## src/rtl/uart_pkg.sv

```systemverilog
// Shared types and constants for the UART configuration receiver.
package uart_pkg;

    typedef enum logic [1:0] {
        IDLE  = 2'd0,
        START = 2'd1,
        DATA  = 2'd2,
        STOP  = 2'd3
    } uart_state_e;

    localparam int DATA_BITS  = 8;
    localparam int WORD_BYTES = 4;

    localparam logic [31:0] DESYNC_WORD = 32'h0010_0000;

endpackage

```

## src/rtl/sync_2ff.sv

```systemverilog
// Two-flop synchronizer for a single asynchronous input bit.
module sync_2ff #(
    parameter logic RESET_VAL = 1'b1
) (
    input  logic clk,
    input  logic reset,
    input  logic d,
    output logic q
);

    logic [1:0] sync_r;

    // Shift the async input through two flops
    always_ff @(posedge clk) begin
        if (reset) begin
            sync_r <= {2{RESET_VAL}};
        end else begin
            sync_r <= {sync_r[0], d};
        end
    end

    assign q = sync_r[1];

endmodule

```

## src/rtl/uart_config_rx.sv

```systemverilog
// 8N1 UART receiver with activity LED stretch; optional 32-bit word assembler
// enabled by defining UART_RX_WORD_EN.
module uart_config_rx
    import uart_pkg::*;
#(
    parameter int CLKS_PER_BIT    = 5,
    parameter int LED_HOLD_CYCLES = 1_000_000
) (
    input  logic        clk,
    input  logic        reset,
    input  logic        rx,
    output logic [7:0]  byte_data,
    output logic        byte_valid,
    output logic        framing_error,
    output logic        rx_led
`ifdef UART_RX_WORD_EN
    ,
    output logic [31:0] word_data,
    output logic        word_valid
`endif
);

    localparam int CNT_W = $clog2(CLKS_PER_BIT) + 1;
    localparam int LED_W = $clog2(LED_HOLD_CYCLES + 1);

    localparam logic [CNT_W-1:0] BIT_LAST  = CNT_W'(CLKS_PER_BIT - 1);
    localparam logic [CNT_W-1:0] HALF_LAST = CNT_W'(CLKS_PER_BIT / 2 - 1);
    localparam logic [2:0]       IDX_LAST  = 3'(DATA_BITS - 1);
    localparam logic [LED_W-1:0] LED_LOAD  = LED_W'(LED_HOLD_CYCLES);

    logic              rx_s;
    uart_state_e       state_r, state_nxt;
    logic [CNT_W-1:0]  cnt_r, cnt_nxt;
    logic [2:0]        bit_idx_r, bit_idx_nxt;
    logic [7:0]        shift_r, shift_nxt;
    logic              wait_high_r, wait_high_nxt;
    logic              byte_load_s;
    logic              frame_err_s;
    logic [LED_W-1:0]  led_cnt_r, led_cnt_nxt;
    logic [7:0]        byte_data_r;
    logic              byte_valid_r;
    logic              framing_error_r;
    logic              rx_led_r;

    sync_2ff #(
        .RESET_VAL (1'b1)
    ) u_sync (
        .clk   (clk),
        .reset (reset),
        .d     (rx),
        .q     (rx_s)
    );

    // Next-state and datapath decode for the receive FSM
    always_comb begin
        state_nxt     = state_r;
        cnt_nxt       = cnt_r;
        bit_idx_nxt   = bit_idx_r;
        shift_nxt     = shift_r;
        wait_high_nxt = wait_high_r;
        byte_load_s   = 1'b0;
        frame_err_s   = 1'b0;
        case (state_r)
            IDLE: begin
                // After a break the line must go high before a new start is accepted
                if (rx_s) begin
                    wait_high_nxt = 1'b0;
                end else begin
                    wait_high_nxt = wait_high_r;
                end
                if (!rx_s && !wait_high_r) begin
                    state_nxt = START;
                    cnt_nxt   = '0;
                end else begin
                    state_nxt = IDLE;
                end
            end
            START: begin
                if (cnt_r == HALF_LAST) begin
                    cnt_nxt     = '0;
                    bit_idx_nxt = 3'd0;
                    if (!rx_s) begin
                        state_nxt = DATA;
                    end else begin
                        state_nxt = IDLE;
                    end
                end else begin
                    cnt_nxt = cnt_r + CNT_W'(1);
                end
            end
            DATA: begin
                if (cnt_r == BIT_LAST) begin
                    cnt_nxt   = '0;
                    shift_nxt = {rx_s, shift_r[7:1]};
                    if (bit_idx_r == IDX_LAST) begin
                        state_nxt = STOP;
                    end else begin
                        bit_idx_nxt = bit_idx_r + 3'd1;
                    end
                end else begin
                    cnt_nxt = cnt_r + CNT_W'(1);
                end
            end
            STOP: begin
                if (cnt_r == BIT_LAST) begin
                    cnt_nxt   = '0;
                    state_nxt = IDLE;
                    if (rx_s) begin
                        byte_load_s = 1'b1;
                    end else begin
                        frame_err_s   = 1'b1;
                        wait_high_nxt = 1'b1;
                    end
                end else begin
                    cnt_nxt = cnt_r + CNT_W'(1);
                end
            end
            default: begin
                state_nxt = IDLE;
                cnt_nxt   = '0;
            end
        endcase
    end

    // LED hold counter: reload alongside byte_valid, count down to zero
    always_comb begin
        led_cnt_nxt = led_cnt_r;
        if (byte_load_s) begin
            led_cnt_nxt = LED_LOAD;
        end else if (led_cnt_r != '0) begin
            led_cnt_nxt = led_cnt_r - LED_W'(1);
        end else begin
            led_cnt_nxt = '0;
        end
    end

    // FSM state, datapath and registered outputs
    always_ff @(posedge clk) begin
        if (reset) begin
            state_r         <= IDLE;
            cnt_r           <= '0;
            bit_idx_r       <= 3'd0;
            shift_r         <= 8'd0;
            wait_high_r     <= 1'b0;
            led_cnt_r       <= '0;
            byte_data_r     <= 8'd0;
            byte_valid_r    <= 1'b0;
            framing_error_r <= 1'b0;
            rx_led_r        <= 1'b0;
        end else begin
            state_r         <= state_nxt;
            cnt_r           <= cnt_nxt;
            bit_idx_r       <= bit_idx_nxt;
            shift_r         <= shift_nxt;
            wait_high_r     <= wait_high_nxt;
            led_cnt_r       <= led_cnt_nxt;
            byte_valid_r    <= byte_load_s;
            framing_error_r <= frame_err_s;
            rx_led_r        <= (state_nxt != IDLE) || (led_cnt_nxt != '0);
            if (byte_load_s) begin
                byte_data_r <= shift_r;
            end else begin
                byte_data_r <= byte_data_r;
            end
        end
    end

    assign byte_data     = byte_data_r;
    assign byte_valid    = byte_valid_r;
    assign framing_error = framing_error_r;
    assign rx_led        = rx_led_r;

`ifdef UART_RX_WORD_EN
    logic [23:0] word_acc_r;
    logic [1:0]  byte_cnt_r;
    logic [31:0] word_data_r;
    logic        word_valid_r;

    // Pack bytes MSB-first; a framing error drops any partial word
    always_ff @(posedge clk) begin
        if (reset) begin
            word_acc_r   <= 24'd0;
            byte_cnt_r   <= 2'd0;
            word_data_r  <= 32'd0;
            word_valid_r <= 1'b0;
        end else begin
            word_valid_r <= 1'b0;
            if (framing_error_r) begin
                byte_cnt_r <= 2'd0;
                word_acc_r <= 24'd0;
            end else if (byte_valid_r) begin
                word_acc_r <= {word_acc_r[15:0], byte_data_r};
                if (byte_cnt_r == 2'(WORD_BYTES - 1)) begin
                    word_data_r  <= {word_acc_r, byte_data_r};
                    word_valid_r <= 1'b1;
                    byte_cnt_r   <= 2'd0;
                end else begin
                    byte_cnt_r <= byte_cnt_r + 2'd1;
                end
            end else begin
                byte_cnt_r <= byte_cnt_r;
            end
        end
    end

    assign word_data  = word_data_r;
    assign word_valid = word_valid_r;
`endif

endmodule
```

## config.mk

```make
export PLATFORM = asap7
export DESIGN_NAME = uart_config_rx
export DESIGN_NICKNAME = d
export VERILOG_FILES = /design/src/rtl/uart_pkg.sv /design/src/rtl/sync_2ff.sv /design/src/rtl/uart_config_rx.sv
export SDC_FILE = /design/constraint.sdc
export NUM_CORES = 1
export LEC_CHECK = 0
export BUFFER_PORTS_ARGS = -buffer_cell BUFx4_ASAP7_75t_R
export CORE_MARGIN = 2
export CORE_UTILIZATION = 61
export CORNER = WC
export DETAILED_ROUTE_END_ITERATION = 6
export PLACE_DENSITY = 0.84
export SKIP_CTS_REPAIR_TIMING = 1
export SLEW_MARGIN = 5
export SYNTH_ARGS = -nofsm -noshare
export SYNTH_HDL_FRONTEND = slang
export SYNTH_HIERARCHICAL = 1
export SYNTH_MINIMUM_KEEP_SIZE = 0
export SYNTH_SLANG_ARGS = --single-unit
```

## constraint.sdc

```tcl
# times in ps, capacitances in fF
create_clock -name clk -period 475 [get_ports clk]
set_clock_uncertainty 5 [all_clocks]
set_input_delay 23.75 -clock clk [delete_from_list [all_inputs] [get_ports clk]]
set_output_delay 23.75 -clock clk [all_outputs]
set_load 10 [all_outputs]
```

Yosys cells after proc, flatten, opt, wreduce, memory -nomap -nowiden
Index checks and enable logic that the tools add are counted.

Register bits: 51. Bits of input ports: 3. Word-level logic and storage cells: 69.

$add $sub $neg: 3. Equality and inequality tests: 13. Muxes and demuxes: 25. Bitwise operators: 2. Reductions and logical operators: 15.

Operators with widths (number): 2-to-1 mux 20 bit (2); nonzero test 20 bit (2); subtractor 20 x 1 -> 20 bit, second input constant (1); 2-to-1 mux 4 bit (3); inequality test 2 bit, second input constant (6); case mux 4 bit (3 select lines) (1); 2-to-1 mux 2 bit (5); 2-to-1 mux 3 bit (3); 2-to-1 mux 1 bit (8); case mux 2 bit (4 select lines) (1); AND reduction 4 bit (2); case mux 3 bit (2 select lines) (1); nonzero test 2 bit (3); adder 4 x 1 -> 4 bit, second input constant (1); equality test 2 bit, second input constant (2); equality test 4 x 1 -> 1 bit, second input constant (1); equality test 4 x 3 -> 1 bit, second input constant (1); adder 3 x 1 -> 3 bit, second input constant (1); equality test 3 bit, second input constant (1); OR reduction 3 bit (1); equality test 2 x 1 -> 1 bit, second input constant (1); logical NOT 1 bit (2); logical NOT 2 bit (1); inequality test 2 x 1 -> 1 bit, second input constant (1); other kinds (6) (7).

Depth between registers and ports, before layout
Depth after elaboration: 6. Depth in mapped cells: 9. Mapped depth without buffers: 7.

Hierarchy
Netlist, hierarchy kept.

By module, submodules not included: uart_config_rx (times used 1, cells each 297, area each 38.316 um^2, sequential area each 14.288 um^2); sync_2ff (times used 1, cells each 6, area each 1.006 um^2, sequential area each 0.583 um^2).

Worst setup path before layout
Ideal clock, no wire load.

Kind: register to register. Start point: register led_cnt_r[0]. End point: register rx_led_r (netlist: rx_led). Setup time: 28.8 ps. Arrival time: 402.7 ps. Required time: 441.2 ps. Path slack: 38.5 ps. Stages on the path, launching flop included: 8. Buffers on the path: 1. Clock period less this slack: 436.5 ps. Cell sequence: DFFHQNx1 > AND4x2 > BUFx6f > AND2x2 > AND2x4 > AND3x1 > OA31x2 > OA31x2.

Word-level cells in the longest chain between the ends: 5. Elaborated cells on any way between the ends: 6. Those cells by class: add/sub (1); mux (2); reduce/logical (3).

RTL lines: from (decl) (RTL line uart_config_rx.sv:39) `logic [LED_W-1:0] led_cnt_r, led_cnt_nxt;`; from (signal assigned) (RTL line uart_config_rx.sv:156) `led_cnt_r <= led_cnt_nxt;`; subtractor 20 x 1 -> 20 bit / nonzero test 20 bit (equally long branches) (RTL line uart_config_rx.sv:131, uart_config_rx.sv:130); 2-to-1 mux 20 bit * (RTL line uart_config_rx.sv:130) `end else if (led_cnt_r != '0) begin`; 2-to-1 mux 20 bit * (RTL line uart_config_rx.sv:128) `if (byte_load_s) begin`; nonzero test 20 bit * (RTL line uart_config_rx.sv:159) `rx_led_r <= (state_nxt != IDLE) || (led_cnt_nxt != '0);`; logical OR 1 bit * (RTL line uart_config_rx.sv:159); to (signal assigned) (RTL line uart_config_rx.sv:159); to (decl) (RTL line uart_config_rx.sv:43) `logic rx_led_r;`.

Every way passes the cells marked *; elsewhere a longest branch is shown, timed or not. A chain may end at the register's enable or synchronous reset.

Final worst setup path
Start point: register led_cnt_r[5]. End point: register rx_led_r (netlist: rx_led).

The elaborated chain is that of the path after synthesis.

==> impl_metrics.csv <==
group,metric,value,unit
outcome,status,"completed",
route,dr.pass1.iters,3,
critical_path,r2r-start,"led_cnt_r[5]",
route,wl_m4,48,um
critical_path,timing.rr.end,"rx_led",
sta,fin_crit_sh,95.9,%
critical_path,crit_path_end_kind,"register",
sta,maxSlewViolCount,0,
logic_synthesis,ys_ff_latch,51,
route,wl_per_cell,1.63,um
global_route,grt_max_degree,23,
floorplan,rows,29,
logic_synthesis,synth-xor-area-share,4.49,%
layout,regArea,14.9,sq um
floorplan,start_util,63.3,%
layout,drive_above_1_share,38.0,%
worst_hold_path,min_path_cells,4,
route,totalWireLength,604,um
critical_path,crit_cells,6,
critical_path,reg2reg_depth,6,
global_route,grt_pass1_vias,2321,
sta,maxSlewHeadroom,63.4,%
route,wl_m3,300,um
layout,layout.nets,316,
layout,final_cell_mix,"DFFHQNx1, INVx1, BUFx2",
placement,dpl.hpwl,444,um
critical_path,slowest_delay,110,ps
clock_network,cts_num_sinks,51,
placement,gp_congestion,0.547,
route,drc_errors,0,
sta,fmax,2190,MHz
layout,layout_commonest_cell,"DFFHQNx1",
logic_synthesis,yosysTopAreaCellShare,37.8,%
critical_path,crit_slowest_cell,"DFFHQNx1",
logic_synthesis,synthAdderAreaFrac,0,%
worst_hold_path,min_path_type,"primary input to register",
layout,multi_input_area,20.0,sq um
clock_network,cts.clk_slew.worst_paths,68,ps
layout,antenna_cells,0,
critical_path,crit_type,"register to register",
floorplan,coreArea,62.2,sq um
critical_path,reg2reg_slack,19,ps
logic_synthesis,yosysWarnings,33,
global_route,grt-ovfl-total,0,
power,powerDensity,8880,mW/mm^2
power,max-vdd-ir-drop,0.00305,V
layout,final_core_util,67.7,%
placement,portBuffers,13,
layout,syn_to_final_growth,7.05,%
route,wl_m2,251,um
critical_path,start_kind,"register",
clock_network,cts-root-buf,"BUFx2",
route,vias,2434,
critical_path,arrival,516,ps
sta,layout_min_cycle_time,456,ps
clock_network,clockBufferDepth,2,
logic_synthesis,synth_top_cell_by_area,"DFFHQNx1",
critical_path,crit_path_max_fanout,6,
worst_hold_path,hp-start,"reset",
logic_synthesis,synth_area,39.3,sq um
sta,worst_pin_slew,117,ps
logic_synthesis,avgSynthCellArea,0.130,sq um
logic_synthesis,synth_ff_type,"DFFHQNx1",
flow_run,maxCapViolCount,0,
worst_hold_path,min_to,"state_r[1]",
logic_synthesis,synthTopCellsByArea,"DFFHQNx1, OA211x2, NAND2x1, BUFx2, INVx1",
clock_network,clk_latency,85,ps
global_route,track_usage,5.00,%
logic_synthesis,synth_compound_area_share,19.1,%
global_route,grt_pass1_wl,1020,um
logic_synthesis,synthCells,303,
floorplan,die_area,145,sq um
clock_network,cts_tree,"done",
critical_path,worst-endpoint-required,535,ps
power,p_leak,558,nW
logic_synthesis,async_flop_share,0,%
floorplan,fp.dieH,12.0,um
sta,setup_tns,0,ps
logic_synthesis,synthSimpleGateAreaFrac,27.2,%
logic_synthesis,synth_fp_nets,306,
route,drtIter0Drc,71,
logic_synthesis,synth_comb_area_leader,"simple AND/OR/NAND/NOR gates",
floorplan,die_w,12.0,um
critical_path,worst-path-buf-inv,0,
logic_synthesis,ys_seq_area_share,37.8,%
sta,rsz0062_at_grt,"no",
sta,setup_violations,0,
critical_path,cp_top_family,"simple AND/OR/NAND/NOR gates",
layout,fillers,301,
critical_path,crit_chain,"AND4x2 > AND5x2 > AND5x1 > AO211x2 > OR4x1 > OA31x2",
sta,finalHoldViolCount,0,
clock_network,numCtsBuffers,5,
route,via_per_inst,6.56,
logic_synthesis,ys_types,41,
clock_network,htree_levels,2,
route,drt.antenna.violating_nets,0,
floorplan,pin_count,14,
through the flow:
stage	setup WS, ps	std cells	total power, W	cell area [sq um]	hold WS (ps)
2_1_floorplan	38.5	303	0.000301	39.3	18.8
3_3_place_gp	39.3	359	0.000317	40.9	69.2
3_5_place_dp	33.1	359	0.000319	40.9	70.6
4_1_cts	21.5	366	0.000373	41.7	-28.0
5_1_grt	8.34	371	0.000385	42.1	22.0
6_report	19.3	371	0.000374	42.1	23.3
cell families (layout without fill, tap and decap cells):
logic type,count (synthesis),after routing
flops,51,51
buf+inv,71,81
xor+xnor,11,11
compound gates,62,62
simple gates,108,108
worst max-delay path by stage:
stage | start | end
3_5_place_dp | led_cnt_r[5] | rx_led
5_1_grt | led_cnt_r[5] | rx_led
3_3_place_gp | led_cnt_r[5] | rx_led
4_1_cts | led_cnt_r[5] | rx_led
2_1_floorplan | led_cnt_r[0] | rx_led
6_report | led_cnt_r[5] | rx_led
registers in the layout (all words and copies together) (netlist names):
register	cells
led_cnt_r	20
byte_data	8
shift_r	8
cnt_r	4
bit_idx_r	3
state_r	2
u_sync/sync_r	2
byte_valid	1
framing_error	1
rx_led	1
wait_high_r	1
worst reg2reg max path, delay by kind of cell (launching register included):
family,cells,stage delay [ps]
compound gates,2,77
simple gates,4,245
flops,1,110
power breakdown:
group / switching (W) / internal (W)
Sequential: 0.0000102 / 0.000125
Clock: 0.0000306 / 0.0000258
Combinational: 0.0000850 / 0.0000964
Total: 0.000126 / 0.000248
per-layer routing:
metal / track usage, % / share of wire (%) / vias up
M7: 0 / 0 / -
M6: 0 / 0 / 0
M5: 0.831 / 0.66 / 0
M4: 1.46 / 7.9 / 4
M3: 10.3 / 50 / 107
M2: 11.5 / 42 / 1295
M1: - / - / 1028
final cells by class:
cell class | count | area share [%]
clock buffers | 6 | 1.91
clock inverters | 1 | 0.173
inverters | 39 | 4.12
multi-input cells | 181 | 47.5
flip-flops and latches | 51 | 35.3
well taps | 58 | 4.02
repair buffers | 35 | 6.96
cell usage after synthesis (3+ instances only):
| master | count |
|---|---|
| OA211x2 | 20 |
| NAND2x1 | 20 |
| XNOR2x2 | 4 |
| AND4x2 | 4 |
| OR3x1 | 13 |
| AOI21x1 | 7 |
| XOR2x2 | 7 |
| NOR2x1 | 18 |
| DFFHQNx1 | 51 |
| INVx1 | 37 |
| BUFx6f | 4 |
| OA21x2 | 13 |
| AND4x1 | 6 |
| BUFx2 | 23 |
| AND2x2 | 14 |
| AO21x1 | 9 |
| BUFx3 | 4 |
| OR4x1 | 3 |
| AND3x1 | 16 |
Note: power is estimated with default switching activity, not from simulation.
